`config.mk`:
```
export PLATFORM = asap7
export DESIGN_NAME = i3c_bus_monitor
export DESIGN_NICKNAME = d
export VERILOG_FILES = /design/src/rtl/i3c_pkg.sv /design/src/rtl/i3c_mon_sync.sv /design/src/rtl/i3c_bus_monitor.sv
export SDC_FILE = /design/constraint.sdc
export NUM_CORES = 1
export LEC_CHECK = 0
export ABC_CLOCK_PERIOD_IN_PS = 370
export CAP_MARGIN = 15
export CORE_AREA = 1 1 9.2 9.4
export CORNER = TC
export DETAILED_ROUTE_END_ITERATION = 12
export DIE_AREA = 0 0 10.2 10.4
export DONT_BUFFER_PORTS = 1
export GPL_TIMING_DRIVEN = 1
export MAX_ROUTING_LAYER = M5
export PLACE_DENSITY_LB_ADDON = 0.08
export SLEW_MARGIN = 10
export SYNTH_ARGS = -nofsm -noshare
export SYNTH_HDL_FRONTEND = slang
export SYNTH_SLANG_ARGS = --single-unit
```
`constraint.sdc`:
```
# times in ps, capacitances in fF
create_clock -name clk_i -period 370 [get_ports clk_i]
set_input_delay 74 -clock clk_i [delete_from_list [all_inputs] [get_ports clk_i]]
set_output_delay 74 -clock clk_i [all_outputs]
set_load 1 [all_outputs]
```
`src/rtl/i3c_pkg.sv`:
```
// Shared types and constants for the I3C bus monitor.
package i3c_pkg;

    typedef enum logic [1:0] {
        MonIdle        = 2'd0,
        MonActive      = 2'd1,
        MonBusFreeWait = 2'd2
    } i3c_mon_state_e;

    localparam int unsigned I3cFrameBits = 9;

endpackage

```
`src/rtl/i3c_mon_sync.sv`:
```
// SyncStages-deep two-bit synchroniser for the SCL/SDA lines; flops reset to
// the bus-idle level so a reset never looks like a bus condition.
module i3c_mon_sync #(
    parameter int SyncStages = 2
) (
    input  logic       clk_i,
    input  logic       rst_ni,
    input  logic [1:0] d_i,
    output logic [1:0] q_o
);

    logic [SyncStages-1:0][1:0] stage_r;

    // Shift the raw line levels through the synchroniser chain.
    always_ff @(posedge clk_i or negedge rst_ni) begin
        if (!rst_ni) begin
            stage_r <= {SyncStages{2'b11}};
        end else begin
            stage_r <= {stage_r[SyncStages-2:0], d_i};
        end
    end

    assign q_o = stage_r[SyncStages-1];

endmodule

```
`src/rtl/i3c_bus_monitor.sv`:
```
// Passive I3C bus observer: detects START/RSTART/STOP and decodes 9-bit frames.
// Optional bus-free idle timer: define I3C_BUS_MONITOR_IDLE_TIMER_EN.
module i3c_bus_monitor
    import i3c_pkg::*;
#(
    parameter int SyncStages = 2,
    parameter int IdleCycles = 16
) (
    input  logic       clk_i,
    input  logic       rst_ni,
    input  logic       scl_i,
    input  logic       sda_i,
    output logic       start_det_o,
    output logic       rstart_det_o,
    output logic       stop_det_o,
    output logic       byte_valid_o,
    output logic [7:0] byte_o,
    output logic       ninth_bit_o,
    output logic       byte_is_addr_o,
    output logic       frame_err_o,
    output logic       bus_active_o
);

    logic [1:0]              sync_s;
    logic                    s_scl_s;
    logic                    s_sda_s;
    logic                    p_scl_r;
    logic                    p_sda_r;
    logic                    scl_rise_s;
    logic                    scl_high_s;
    logic                    start_s;
    logic                    stop_s;
    logic [3:0]              cnt_next_s;
    i3c_mon_state_e          state_r;
    logic [3:0]              bit_cnt_r;
    logic [I3cFrameBits-2:0] sr_r;
    logic                    addr_flag_r;

`ifdef I3C_BUS_MONITOR_IDLE_TIMER_EN
    localparam int IdleW = $clog2(IdleCycles + 1);
    logic [IdleW-1:0] idle_cnt_r;
    logic [IdleW-1:0] idle_cnt_next_s;
    assign idle_cnt_next_s = idle_cnt_r + IdleW'(1);
`endif

    i3c_mon_sync #(.SyncStages(SyncStages)) u_sync (
        .clk_i  (clk_i),
        .rst_ni (rst_ni),
        .d_i    ({scl_i, sda_i}),
        .q_o    (sync_s)
    );

    assign s_scl_s    = sync_s[1];
    assign s_sda_s    = sync_s[0];
    assign scl_rise_s = !p_scl_r & s_scl_s;
    // Requiring SCL high on both samples rejects simultaneous SCL/SDA changes.
    assign scl_high_s = p_scl_r & s_scl_s;
    assign start_s    = scl_high_s & p_sda_r & !s_sda_s;
    assign stop_s     = scl_high_s & !p_sda_r & s_sda_s;
    assign cnt_next_s = bit_cnt_r + 4'd1;

    // Condition detection, frame capture and registered outputs.
    always_ff @(posedge clk_i or negedge rst_ni) begin
        if (!rst_ni) begin
            p_scl_r        <= 1'b1;
            p_sda_r        <= 1'b1;
            state_r        <= MonIdle;
            bit_cnt_r      <= 4'd0;
            sr_r           <= {(I3cFrameBits-1){1'b0}};
            addr_flag_r    <= 1'b0;
            start_det_o    <= 1'b0;
            rstart_det_o   <= 1'b0;
            stop_det_o     <= 1'b0;
            byte_valid_o   <= 1'b0;
            byte_o         <= 8'd0;
            ninth_bit_o    <= 1'b0;
            byte_is_addr_o <= 1'b0;
            frame_err_o    <= 1'b0;
            bus_active_o   <= 1'b0;
`ifdef I3C_BUS_MONITOR_IDLE_TIMER_EN
            idle_cnt_r     <= IdleW'(0);
`endif
        end else begin
            p_scl_r      <= s_scl_s;
            p_sda_r      <= s_sda_s;
            start_det_o  <= 1'b0;
            rstart_det_o <= 1'b0;
            stop_det_o   <= 1'b0;
            byte_valid_o <= 1'b0;
            frame_err_o  <= 1'b0;
            case (state_r)
                MonIdle: begin
                    if (start_s) begin
                        state_r      <= MonActive;
                        start_det_o  <= 1'b1;
                        bit_cnt_r    <= 4'd0;
                        addr_flag_r  <= 1'b1;
                        bus_active_o <= 1'b1;
                    end else if (stop_s) begin
                        stop_det_o <= 1'b1;
                    end else begin
                        state_r <= MonIdle;
                    end
                end
                MonActive: begin
                    if (start_s) begin
                        rstart_det_o <= 1'b1;
                        frame_err_o  <= (bit_cnt_r != 4'd0);
                        bit_cnt_r    <= 4'd0;
                        addr_flag_r  <= 1'b1;
                    end else if (stop_s) begin
                        stop_det_o  <= 1'b1;
                        frame_err_o <= (bit_cnt_r != 4'd0);
                        bit_cnt_r   <= 4'd0;
`ifdef I3C_BUS_MONITOR_IDLE_TIMER_EN
                        state_r     <= MonBusFreeWait;
                        idle_cnt_r  <= IdleW'(0);
`else
                        state_r      <= MonIdle;
                        bus_active_o <= 1'b0;
`endif
                    end else if (scl_rise_s) begin
                        sr_r <= {sr_r[I3cFrameBits-3:0], s_sda_s};
                        // sr_r holds bits 1..8 when the ninth bit arrives.
                        if (cnt_next_s == 4'(I3cFrameBits)) begin
                            byte_o         <= sr_r;
                            ninth_bit_o    <= s_sda_s;
                            byte_is_addr_o <= addr_flag_r;
                            addr_flag_r    <= 1'b0;
                            byte_valid_o   <= 1'b1;
                            bit_cnt_r      <= 4'd0;
                        end else begin
                            bit_cnt_r <= cnt_next_s;
                        end
                    end else begin
                        state_r <= MonActive;
                    end
                end
`ifdef I3C_BUS_MONITOR_IDLE_TIMER_EN
                MonBusFreeWait: begin
                    if (start_s) begin
                        state_r      <= MonActive;
                        rstart_det_o <= 1'b1;
                        bit_cnt_r    <= 4'd0;
                        addr_flag_r  <= 1'b1;
                        idle_cnt_r   <= IdleW'(0);
                    end else if (stop_s) begin
                        stop_det_o <= 1'b1;
                        idle_cnt_r <= IdleW'(0);
                    end else if (s_scl_s & s_sda_s) begin
                        if (idle_cnt_next_s == IdleW'(IdleCycles)) begin
                            state_r      <= MonIdle;
                            bus_active_o <= 1'b0;
                            idle_cnt_r   <= IdleW'(0);
                        end else begin
                            idle_cnt_r <= idle_cnt_next_s;
                        end
                    end else begin
                        idle_cnt_r <= IdleW'(0);
                    end
                end
`endif
                default: begin
                    state_r      <= MonIdle;
                    bit_cnt_r    <= 4'd0;
                    bus_active_o <= 1'b0;
                end
            endcase
        end
    end

endmodule

```
Word level (Yosys, flattened, before mapping)
Index checks and enable logic that the tools add are counted.

storage, ports and cells
  flip-flop bits (word level) = 37
  logic and storage cells = 85
  input bits = 4
  output and inout bits = 16

operators by class
  mux-type cells = 35
  equal/unequal tests = 11
  add/subtract/negate cells = 1
  reductions and logical operators = 13
  bitwise gates (word level) = 8

operators by type and width
  cell                   count
  $mux W1                21
  $mux W4                5
  $ne A3 B3 Y1 const B   5
  $mux W2                5
  $reduce_and A5 Y1      2
  $pmux W4 S2            1
  $and A1 B1 Y1          6
  $ne A2 B2 Y1 const B   3
  $reduce_and A3 Y1      2
  $add A4 B1 Y4 const B  1
  $eq A4 B4 Y1 const B   1
  $ne A4 B4 Y1 const B   1
  $pmux W1 S2            2
  $pmux W2 S2            1
  $reduce_and A4 Y1      1
  $reduce_bool A4 Y1     1
  $logic_not A1 Y1       3
  $eq A2 B1 Y1 const B   1
  $logic_not A2 Y1       1
  $not A1 Y1             2
  $reduce_and A2 Y1      1
  $reduce_bool A2 Y1     1
  $reduce_or A2 Y1       1

Longest topological paths before layout
Gate-level depths: netlist of the first run.

  word-level depth = 7
  gate-level depth with buffers = 8
  mapped depth without buffers = 6

Cells and area by module
A second synthesis of the first run with hierarchy kept.

unflattened totals
  cells, all modules = 145
  area total of the unflattened synthesis = 23.051 um2

by module, submodules not included
  module           times used  cells an instance  seq. area each (um2)  area an instance (um2)
  i3c_bus_monitor  1           134                12.131                21.054
  i3c_mon_sync     1           11                 1.516                 1.997

Worst setup path after synthesis of the first run
No wires, ideal clock.

  path type = register to register
  from = reg u_sync.stage_r, in the netlist u_sync.q_o[1]
  to = reg byte_o[1]
  cell stages (with the launch flop) = 8
  data required time = 351.2 ps
  path slack = 121.8 ps
  path buffers = 1
  setup time = 18.8 ps
  arrival time = 229.4 ps
  period minus slack after synthesis = 248.2 ps
  cell sequence = DFFASRHQNx1 NOR2x1 AND2x2 NAND2x1 INVx2 BUFx6f NAND2x1 OA21x2

between the ends
  cells in the longest elaborated chain, start to end = 5
  elaborated cells on any way between the ends = 9
  classes of those cells = bitwise: 8; reduce/logical: 1

ends and longest elaborated chain
  item                                            line                                          text
  start, declared                                 i3c_mon_sync.sv:12                            logic [SyncStages-1:0][1:0] stage_r;
  start signal, assigned                          i3c_mon_sync.sv:17                            stage_r <= {SyncStages{2'b11}};
  start signal, assigned                          i3c_mon_sync.sv:19                            stage_r <= {stage_r[SyncStages-2:0], d_i};
  $and A1 B1 Y1                                   i3c_bus_monitor.sv:57                         assign scl_high_s = p_scl_r & s_scl_s;
  $and A1 B1 Y1 (on tied branches) (2 in series)  i3c_bus_monitor.sv:59, i3c_bus_monitor.sv:58
  $not A1 Y1 (no line)                            --
  $reduce_and A5 Y1 (no line) *                   --
  end signal, assigned                            i3c_bus_monitor.sv:126                        byte_o <= sr_r;
  end, declared                                   i3c_bus_monitor.sv:17                         output logic [7:0] byte_o,

Mark *: on every way between the ends. The rest lies on a longest branch, timed or not.
A chain may end at the register's enable or synchronous reset.

Worst setup path in the final report of the first run
  from = reg u_sync.stage_r, in the netlist u_sync.q_o[1]
  to = reg byte_o[3]

Same word-level chain as after synthesis.

==> out/qor.yml, run 1 <==
synth:
  post_synth_inst_count: 140
  ys_seq_elements: 36
  syn-cell-area_sq_um: 22.4
  yosysSeqAreaShare_pct: 60.9
  synth.yosys.warnings: 1
  count_of_cell_types_in_the_netlist: 24
  average_footprint_of_a_synthesized_cell_sq_um: 0.160
floorplan:
  io-pin-count: 20
  design.core.area_sq_um: 66.0
  chipWidth_um: 10.2
  floorplan.die_area_sq_um: 106
  fp.dieH_um: 10.4
  initial_core_utilization_pct: 33.9
  placement_rows: 30
place:
  total_of_buffers_placed_on_input_and_output_ports: 0
  gp_congestion: 0.540
  final_hpwl_dp_um: 235
  worst_slack_after_detailed_placement_ps: 86.3
power:
  combinationalPowerShare_pct: 18.1
  internal_power_mw: 0.170
  max-vdd-ir-drop_uv: 2060
  switching_share_pct: 33.4
  p_per_area_nw_per_um2: 9790
  power.share.clock_pct: 24.6
  power.sequential.fraction_pct: 57.3
  power.switching_mw: 0.0855
  power.static_leakage_nw: 15.6
final_layout:
  area_added_between_synthesis_and_finish_pct: 16.7
  fillerInstances: 340
  final_net_count: 185
  share_of_layout_cells_above_drive_strength_1_pct: 20.3
  antenna-diode-count: 0
critical_path:
  cp-startpoint: "u_sync.q_o[1]$_DFF_PN1_"
  critPathRequiredTime_ps: 404
  timing.reg2reg.setup_slack_ps: 78
  crit_path_start_kind: "flop"
  timing.setup.critical_path_class: "reg -> reg"
  crit_path_end_kind: "flop"
  crit_path_max_fanout: 20
  critical_path_arrival_ps: 326
  r2r_start: "u_sync.q_o[1]$_DFF_PN1_"
sta:
  finalWorstSetupSlack_ps: 77.8
  timing_max_transition_violations_final: 0
  clock-skew-final_ps: 4.50
  totalNegativeSetupSlack_ps: 0
  post-route-min-period_ps: 292
  unrepaired_setup_endpoints_after_global_routing: "no"
  hold_viol: 0
  setup_viol: 0
  worst_slew_margin_rel_pct: 49.4
  finalCritPeriodShare_pct: 79.0
  final.hold.worst_slack_ps: 18.9
  fmax_mhz: 3420
  worstMarginPinSlew_ps: 162
run:
  drv_cap: 0
clock_tree:
  number_of_h_tree_levels: 2
  clock_latency_reported_for_the_late_side_of_the_worst_skew_pair_ps: 51
  cts.reportedPaths.clkPinSlew_ps: 31
  cts-root-buf: "BUFx2"
  cts_tree: "built"
  clock_tree.buffer_depth: 2
  cts_made_buffers: 5
  postCtsSetupRepairBufs: 0
  number_of_sinks_driven_by_the_clock_tree: 36
worst_hold_path:
  worst_hold_startpoint: "sda_i"
  min_path_type: "in -> reg"
global_routing:
  grt_use_total_pct: 5.60
  globalRoute.totalOverflow: 0
  grt_first_pass_wirelength_um: 576
  grt_max_degree: 37
  first_global_vias: 1157
route:
  route.detailed.wl_per_inst_um: 1.41
  drtPass1Iterations: 2
  wl_m4_um: 24
  postRouteWirelength_um: 341
  vias: 1267
  viasPerCell: 5.24
  remaining_drc_errors: 0
  drt_iter0_markers: 59
  wl_m3_um: 157
  detail_route.wirelength.m2_um: 145
  ant_nets: 0
status:
  run_status: "finished, final reports clean"
-- metrics by stage --
stage | utilization (%) | instance area (sq um) | total power [mW] | std cells
after CTS | 39.6 | 26.2 | 0.259 | 242
after floorplan | - | 23.9 | 0.188 | 175
after global routing | 39.6 | 26.2 | 0.268 | 242
after global placement | 38.2 | 25.3 | 0.193 | 231
after detailed placement | 38.2 | 25.3 | 0.194 | 231
final | 39.6 | 26.2 | 0.256 | 242
-- state kept, by name, summed over array words and instances (netlist names), 2 cells and up --
name / flops
u_sync.q_o: 2
bit_cnt_r: 4
byte_o: 8
u_sync.stage_r: 2
sr_r: 8
-- layer usage --
layer	track usage, %	up-vias	share of wire (%)
M5	1.57	0	3.8
M1	-	487	-
M6	-	0	0
M2	10.2	721	43
M7	-	-	0
M4	2.04	21	7.0
M3	7.54	38	46
-- final timing paths --
path,cells past startpoint,endpoint
worst max-delay path,6,byte_o[3]$_DFFE_PN0P_
worst min-delay path,1,u_sync.stage_r[0]$_DFF_PN1_
worst max register to register,6,byte_o[3]$_DFFE_PN0P_
worst min register to register,1,u_sync.q_o[0]$_DFF_PN1_
max in group asynchronous,1,u_sync.q_o[0]$_DFF_PN1_
min in group asynchronous,1,byte_o[0]$_DFFE_PN0P_
-- critical path, cell delays in order, from the launching register on --
cell and delay (ps):
DFFASRHQNx1 79, NOR2x1 46, AND2x2 39, NAND2x1 18, INVx2 35, NAND2x1 24
OA21x2 24
-- layout make-up --
cell class,instances,area [sq um],area share [%]
flip-flops and latches,36,13.6,52.2
multi-input cells,70,6.91,26.4
well taps,60,1.75,6.69
tie cells,36,1.57,6.02
inverters,28,1.28,4.91
clock buffers,8,0.685,2.62
repair buffers,4,0.306,1.17
-- layout by cell type (no fill, tap or decap), types with 2 or more instances in the layout --
master	count
DFFASRHQNx1	36
TIEHIx1	36
INVx1	26
NAND2x1	13
OA21x2	13
AND3x1	10
BUFx2	10
AOI21x1	8
NOR2x1	5
AND2x2	4
AO21x1	4
OR3x1	3
OR4x2	2
OA211x2	2
-- cells in the mapped netlist --
cell / n / area share (%)
OR4x2: 2 / 1.0
AND2x2: 4 / 1.6
INVx1: 26 / 5.1
OR2x2: 1 / 0.39
OAI22x1: 1 / 0.65
BUFx3: 1 / 0.39
AOI21x1: 8 / 4.2
INVx2: 1 / 0.26
DFFASRHQNx1: 36 / 61
OR4x1: 1 / 0.46
NAND2x1: 13 / 5.1
OA21x2: 13 / 5.9
NOR2x1: 5 / 2.0
INVx4: 1 / 0.39
TIEHIx1: 1 / 0.20
OA211x2: 2 / 1.0
AND3x1: 10 / 3.9
BUFx6f: 2 / 1.3
OAI21x1: 1 / 0.52
AO21x1: 4 / 1.6
BUFx2: 2 / 0.65
OR3x1: 3 / 1.2
AOI221x1: 1 / 0.91
AND4x2: 1 / 0.52
-- what timing repair did --
| action | CTS | global route |
|---|---|---|
| hold buffers | 3 | 0 |
| gates resized for setup | 0 | 0 |
| endpoints found under the hold margin | 38 | 0 |
-- kinds of logic after synthesis --
group,share of synthesized area [%]
DFF,60.9
AOI/OAI and AO/OA,14.8
buffers and inverters,8.07
other,0.195
and+or+nand+nor,16.1
-- power by group through the flow --
stage	combinational (mW)	clock, mW	sequential, mW
detailed placement	0.0437	0	0.150
floorplan	0.0450	0	0.143
CTS	0.0467	0.0651	0.147
global route	0.0496	0.0693	0.149
finish	0.0463	0.0631	0.147
global placement	0.0436	0	0.150
(Power assumes the default switching activity.)
==> run 2: changes to the inputs <==
- ABC_CLOCK_PERIOD_IN_PS: 370 -> 250
- clock period: 370 -> 250 ps (I/O delays scaled with it)
==> run 2 against run 1 <==
  * Core utilization up 1.8 points
  * Routed wire length up 6.2%
  * Critical path depth unchanged
==> out/qor.yml, run 2 (same netlist as run 1, synthesis figures left out) <==
floorplan:
  io-pin-count: 20  # unchanged
  initial_core_utilization_pct: 33.9  # unchanged
  fp.dieH_um: 10.4  # unchanged
  design.core.area_sq_um: 66.0  # unchanged
  floorplan.die_area_sq_um: 106  # unchanged
  placement_rows: 30  # unchanged
  chipWidth_um: 10.2  # unchanged
route:
  ant_nets: 0  # unchanged
  viasPerCell: 5.27  # was 5.24
  drtPass1Iterations: 3  # was 2
  drt_iter0_markers: 32  # was 59
  vias: 1338  # was 1,267
  route.detailed.wl_per_inst_um: 1.43  # was 1.41 um
  remaining_drc_errors: 0  # unchanged
  postRouteWirelength_um: 362  # was 341 um
place:
  final_hpwl_dp_um: 259  # was 235 um
  total_of_buffers_placed_on_input_and_output_ports: 0  # unchanged
  dp.cells: 242  # was 231
  gp_congestion: 0.611  # was 0.540
final_layout:
  most-common-layout-cells: "36 x DFFASRHQNx1, 36 x TIEHIx1, 26 x INVx1"  # unchanged
  reg_top3: "byte_o (8), sr_r (8), bit_cnt_r (4)"  # unchanged
  final_net_count: 198  # was 185
  fillerInstances: 353  # was 340
  layout.cells.non_filler: 254  # was 242
  share_of_layout_cells_above_drive_strength_1_pct: 25.8  # was 20.3%
  area_added_between_synthesis_and_finish_pct: 21.9  # was 16.7%
  antenna-diode-count: 0  # unchanged
sta:
  post-route-min-period_ps: 239  # was 292 ps
  unrepaired_setup_endpoints_after_global_routing: "no"  # unchanged
  setup_viol: 0  # unchanged
  worst_slew_margin_rel_pct: 49.1  # was 49.4%
  totalNegativeSetupSlack_ps: 0  # unchanged
  timing_max_transition_violations_final: 0  # unchanged
  clock-skew-final_ps: 4.19  # was 4.50 ps
  finalCritPeriodShare_pct: 95.6  # was 79.0%
  fmax_mhz: 4180  # was 3420 MHz
  worstMarginPinSlew_ps: 163  # was 162 ps
  hold_viol: 0  # unchanged
clock_tree:
  cts.reportedPaths.clkPinSlew_ps: 32  # was 31 ps
  clock_latency_reported_for_the_late_side_of_the_worst_skew_pair_ps: 51  # about the same
  number_of_h_tree_levels: 2  # unchanged
  number_of_sinks_driven_by_the_clock_tree: 36  # unchanged
  cts_tree: "built"  # unchanged
  clock_tree.buffer_depth: 2  # unchanged
  cts_made_buffers: 5  # unchanged
  cts-root-buf: "BUFx2"  # unchanged
power:
  combinationalPowerShare_pct: 23.3  # was 18.1%
  power.switching_mw: 0.130  # was 0.0855 mW
  power.static_leakage_nw: 17.4  # was 15.6 nW
  max-vdd-ir-drop_uv: 3480  # was 2060 uV
  switching_share_pct: 32.6  # was 33.4%
  internal_power_mw: 0.269  # was 0.170 mW
  power.sequential.fraction_pct: 51.8  # was 57.3%
  power.share.clock_pct: 25.0  # was 24.6%
  p_per_area_nw_per_um2: 14600  # was 9790 nW/um^2
critical_path:
  crit_path_end_kind: "flop"  # unchanged
  crit_path_max_fanout: 20  # unchanged
  critical_path_arrival_ps: 273  # was 326 ps
  critPathRequiredTime_ps: 284  # was 404 ps
  crit_path_start_kind: "flop"  # unchanged
  timing.setup.critical_path_class: "reg -> reg"  # unchanged
run:
  drv_cap: 0  # unchanged
global_routing:
  globalRoute.totalOverflow: 0  # unchanged
  grt_use_total_pct: 5.76  # was 5.60%
  grt_max_degree: 37  # unchanged
  first_global_vias: 1257  # was 1,157
  grt_first_pass_wirelength_um: 586  # was 576 um
status:
  run_status: "finished, final reports clean"  # unchanged
worst_hold_path:
  min_path_type: "in -> reg"  # unchanged
==> run 2: worst max-delay path, stage by stage (launching register included) <==
cell and delay [ps]:
DFFASRHQNx1 67, AND3x1 29, AND2x2 27, NAND2x1 21, INVx3 28, NAND2x1 20
OA21x2 24
==> run 2: path summary, 6_finish.rpt <==
path                                               endpoint                        start  depth (start not counted)  slack, ps
worst max-delay path                  byte_o[6]$_DFFE_PN0P_     bit_cnt_r[2]$_DFFE_PN0P_                          6         11
worst min-delay path            u_sync.stage_r[0]$_DFF_PN1_                        sda_i                          2         11
worst max register to register        byte_o[6]$_DFFE_PN0P_     bit_cnt_r[2]$_DFFE_PN0P_                          6         11
worst min register to register      u_sync.q_o[0]$_DFF_PN1_  u_sync.stage_r[0]$_DFF_PN1_                          1         46
max in group asynchronous                 p_scl_r$_DFF_PN1_                       rst_ni                          1        153
min in group asynchronous               sr_r[1]$_DFFE_PN0P_                       rst_ni                          1         24
==> run 2: cell type report <==
cell class	instances	area [sq um]	area share (%)
Sequential cell	36	13.6	49.9
Multi-Input combinational cell	70	6.93	25.3
Tap cell	60	1.75	6.40
Tie cell	36	1.57	5.76
Timing Repair Buffer	17	1.41	5.18
Inverter	28	1.30	4.75
Clock buffer	7	0.714	2.61
==> run 2: through the flow <==
stage	utilization [%]	total power, mW	cell area [sq um]	setup WS (ps)	hold slack [ps]
2_1_floorplan	-	0.279	23.9	1.79	23.3
3_3_place_gp	39.7	0.298	26.2	11.6	29.0
3_5_place_dp	39.7	0.300	26.2	8.55	29.0
4_1_cts	41.3	0.403	27.3	1.13	8.53
5_1_grt	41.4	0.415	27.3	1.75	5.27
6_report	41.4	0.399	27.3	11.0	11.1
==> run 2: what timing repair did <==
action / 4_1_cts / 5_1_grt
hold endpoints to repair: 38 / 0
gates resized for setup: 0 / 2
setup buffers: 0 / 0
hold buffers: 5 / 0
endpoints found under the setup margin: 0 / 10
==> run 2: per-layer routing <==
metal	vias up	track usage, %	routed length (um)	part of all wire (%)
M1	512	-	-	-
M2	755	9.97	143	40
M3	52	8.24	177	49
M4	19	2.04	25	6.9
M5	0	1.65	15	4.1
M6	0	-	0	0
M7	-	-	0	0
==> run 2: power groups by stage <==
stage / Clock [mW] / Combinational (mW) / Sequential, mW
after floorplan: 0 / 0.0666 / 0.212
after global placement: 0 / 0.0870 / 0.211
after detailed placement: 0 / 0.0882 / 0.212
after CTS: 0.103 / 0.0935 / 0.207
after global routing: 0.108 / 0.0980 / 0.209
final: 0.0996 / 0.0929 / 0.207
==> run 3: changes to the inputs <==
- CORE_AREA: 1 1 9.2 9.4 -> 1 1 7.5 7.7
- CTS_CLUSTER_DIAMETER: not set -> 10
- DIE_AREA: 0 0 10.2 10.4 -> 0 0 8.5 8.7
==> run 3 against run 2 <==
  * Core utilization is 23 points higher
  * Global-route usage is 2.3 points higher
  * Via count is 2.3% lower
  * Clock skew is 0.95 ps higher
  * Combinational power hardly changed
  * First-iteration DRC count is 81% lower
  * Clock-buffer cell count stayed put
  * Register-to-register slack better by 2 ps
  * Non-clock buffer count is 1 lower
  * Sequential share of layout area is 0.81 points higher
  * Hold slack worse by 0.90 ps
  * Critical path depth stayed put
  * Largest power group unchanged
==> out/qor.yml, run 3 (same netlist as run 1, synthesis figures left out) <==
power:
  power.switching_mw: 0.133  # was 0.130 mW
  max-vdd-ir-drop_uv: 2940  # was 3480 uV
  design_power_total_mw: 0.397  # was 0.399 mW
  power.static_leakage_nw: 17.1  # was 17.4 nW
  switching_share_pct: 33.4  # was 32.6%
  internal_power_mw: 0.264  # was 0.269 mW
  p_per_area_nw_per_um2: 14800  # was 14,600 nW/um^2
  power.share.clock_pct: 24.6  # was 25.0%
  power.sequential.fraction_pct: 52.1  # was 51.8%
  combinationalPowerShare_pct: 23.4  # was 23.3%
final_layout:
  final_net_count: 197  # was 198
  share_of_layout_cells_above_drive_strength_1_pct: 25.8  # unchanged
  layout.cell_area.non_filler_sq_um: 26.9  # was 27.3 sq um
  reg_top3: "byte_o (8), sr_r (8), bit_cnt_r (4)"  # unchanged
  most-common-layout-cells: "36 x DFFASRHQNx1, 36 x TIEHIx1, 26 x INVx1"  # unchanged
  layout.cells.non_filler: 242  # was 254
  area_added_between_synthesis_and_finish_pct: 20.0  # was 21.9%
  fillerInstances: 207  # was 353
  final_util_pct: 64.6  # was 41.4%
  antenna-diode-count: 0  # unchanged
global_routing:
  first_global_vias: 1275  # was 1,257
  layer_with_the_highest_usage: "M2"  # unchanged
  grt_max_degree: 37  # unchanged
  globalRoute.totalOverflow: 0  # unchanged
  grt.m3_usage_pct: 12.4  # was 8.24%
  use_m4_pct: 2.91  # was 2.04%
  gr-usage-m2_pct: 12.9  # was 9.97%
  grt_use_total_pct: 8.10  # was 5.76%
  grt_first_pass_wirelength_um: 562  # was 586 um
clock_tree:
  cts_tree: "built"  # unchanged
  cts_made_buffers: 5  # unchanged
  cts-root-buf: "BUFx2"  # unchanged
  clock_tree.buffer_depth: 2  # unchanged
  number_of_sinks_driven_by_the_clock_tree: 36  # unchanged
  number_of_h_tree_levels: 2  # unchanged
  clock_latency_reported_for_the_late_side_of_the_worst_skew_pair_ps: 52  # was 51 ps
  cts.reportedPaths.clkPinSlew_ps: 33  # was 32 ps
critical_path:
  critical_path_arrival_ps: 276  # was 273 ps
  crit_path_max_fanout: 4  # was 20
  critPathRequiredTime_ps: 290  # was 284 ps
  cp-startpoint: "u_sync.q_o[1]$_DFF_PN1_"  # was bit_cnt_r[2]$_DFFE_PN0P_
  timing.reg2reg.setup_slack_ps: 13  # was 11 ps
  timing.setup.critical_path_class: "reg -> reg"  # unchanged
  critical_path.endpoint: "bit_cnt_r[2]$_DFFE_PN0P_"  # was byte_o[6]$_DFFE_PN0P_
  worstReg2RegEnd: "bit_cnt_r[2]$_DFFE_PN0P_"  # was byte_o[6]$_DFFE_PN0P_
  r2r_start: "u_sync.q_o[1]$_DFF_PN1_"  # was bit_cnt_r[2]$_DFFE_PN0P_
  reg2reg_path_depth: 6  # unchanged
  crit_path_end_kind: "flop"  # unchanged
  crit_path_start_kind: "flop"  # unchanged
worst_hold_path:
  worst_hold_startpoint: "scl_i"  # was sda_i
  min_path_type: "in -> reg"  # unchanged
sta:
  fmax_mhz: 4220  # was 4180 MHz
  finalCritPeriodShare_pct: 94.7  # was 95.6%
  setup_viol: 0  # unchanged
  worstMarginPinSlew_ps: 163  # about the same
  clock-skew-final_ps: 5.14  # was 4.19 ps
  totalNegativeSetupSlack_ps: 0  # unchanged
  post-route-min-period_ps: 237  # was 239 ps
  timing_max_transition_violations_final: 0  # unchanged
  worst_slew_margin_rel_pct: 49.2  # was 49.1%
  hold_viol: 0  # unchanged
  finalWorstSetupSlack_ps: 13.2  # was 11.0 ps
  unrepaired_setup_endpoints_after_global_routing: "no"  # unchanged
  final.hold.worst_slack_ps: 10.2  # was 11.1 ps
route:
  drtPass1Iterations: 3  # unchanged
  drt_iter0_markers: 6  # was 32
  ant_nets: 0  # unchanged
  viasPerCell: 5.40  # was 5.27
  remaining_drc_errors: 0  # unchanged
  route.detailed.wl_per_inst_um: 1.35  # was 1.43 um
  vias: 1307  # was 1,338
  postRouteWirelength_um: 326  # was 362 um
floorplan:
  chipWidth_um: 8.50  # was 10.2 um
  floorplan.die_area_sq_um: 74.0  # was 106 sq um
  placement_rows: 24  # was 30
  fp.dieH_um: 8.70  # was 10.4 um
  io-pin-count: 20  # unchanged
  design.core.area_sq_um: 41.6  # was 66.0 sq um
  initial_core_utilization_pct: 53.8  # was 33.9%
place:
  gp_congestion: 0.525  # was 0.611
  worst_slack_after_detailed_placement_ps: 11.1  # was 8.55 ps
  dp.cells: 228  # was 242
  final_hpwl_dp_um: 244  # was 259 um
  postPlaceCellArea_sq_um: 25.7  # was 26.2 sq um
  total_of_buffers_placed_on_input_and_output_ports: 0  # unchanged
run:
  drv_cap: 0  # unchanged
status:
  run_status: "finished, final reports clean"  # unchanged
## run 3: changes by cell type in the layout (fill, tap and decap cells not counted), sizes merged
cell and change:
BUF -1, INV +1
## run 3: power by group through the flow
| stage | Combinational, mW | Clock [mW] | Sequential [mW] |
|---|---|---|---|
| 3_5_place_dp | 0.0875 | 0 | 0.211 |
| 5_1_grt | 0.0975 | 0.104 | 0.208 |
| 2_1_floorplan | 0.0666 | 0 | 0.212 |
| 3_3_place_gp | 0.0859 | 0 | 0.210 |
| 6_report | 0.0928 | 0.0975 | 0.207 |
| 4_1_cts | 0.0923 | 0.0995 | 0.207 |
## run 3: metal layers
layer  share of wire (%)  vias up  routed length, um
M1                     -      511                  -
M2                    36      730                118
M3                    52       52                169
M4                   8.0       14                 26
M5                   3.7        0                 12
M6                     0        0                  0
M7                     0        -                  0
## run 3: what timing repair did
action                     in CTS  in global routing
setup endpoints to repair       0                 11
hold endpoints to repair       38                  0
gates resized for setup         0                  2
setup buffers                   0                  1
hold buffers                    5                  0
## run 3: worst min path at each step
| stage | slack, ps | to | cells past startpoint |
|---|---|---|---|
| floorplan | 23 | p_scl_r$_DFF_PN1_ | 0 |
| global placement | 28 | p_scl_r$_DFF_PN1_ | 0 |
| detailed placement | 28 | u_sync.q_o[1]$_DFF_PN1_ | 0 |
| CTS | 9 | u_sync.stage_r[0]$_DFF_PN1_ | 2 |
| global route | 6 | u_sync.stage_r[1]$_DFF_PN1_ | 2 |
| finish | 10 | u_sync.stage_r[1]$_DFF_PN1_ | 2 |
## run 3: worst max-delay path, cell delays in order, from the launching register on
cell	delay, ps
DFFASRHQNx1	70
BUFx3	28
NOR2x1	11
AND3x1	35
AO21x2	27
AND4x2	36
OR3x1	16
## run 3: cell type report
class                           instances  area [sq um]  area share (%)
Tap cell                               48          1.40            5.21
Clock buffer                            7         0.642            2.39
Multi-Input combinational cell         70          6.93            25.8
Tie cell                               36          1.57            5.86
Clock inverter                          1        0.0729           0.271
Sequential cell                        36          13.6            50.8
Timing Repair Buffer                   16          1.33            4.93
Inverter                               28          1.30            4.83
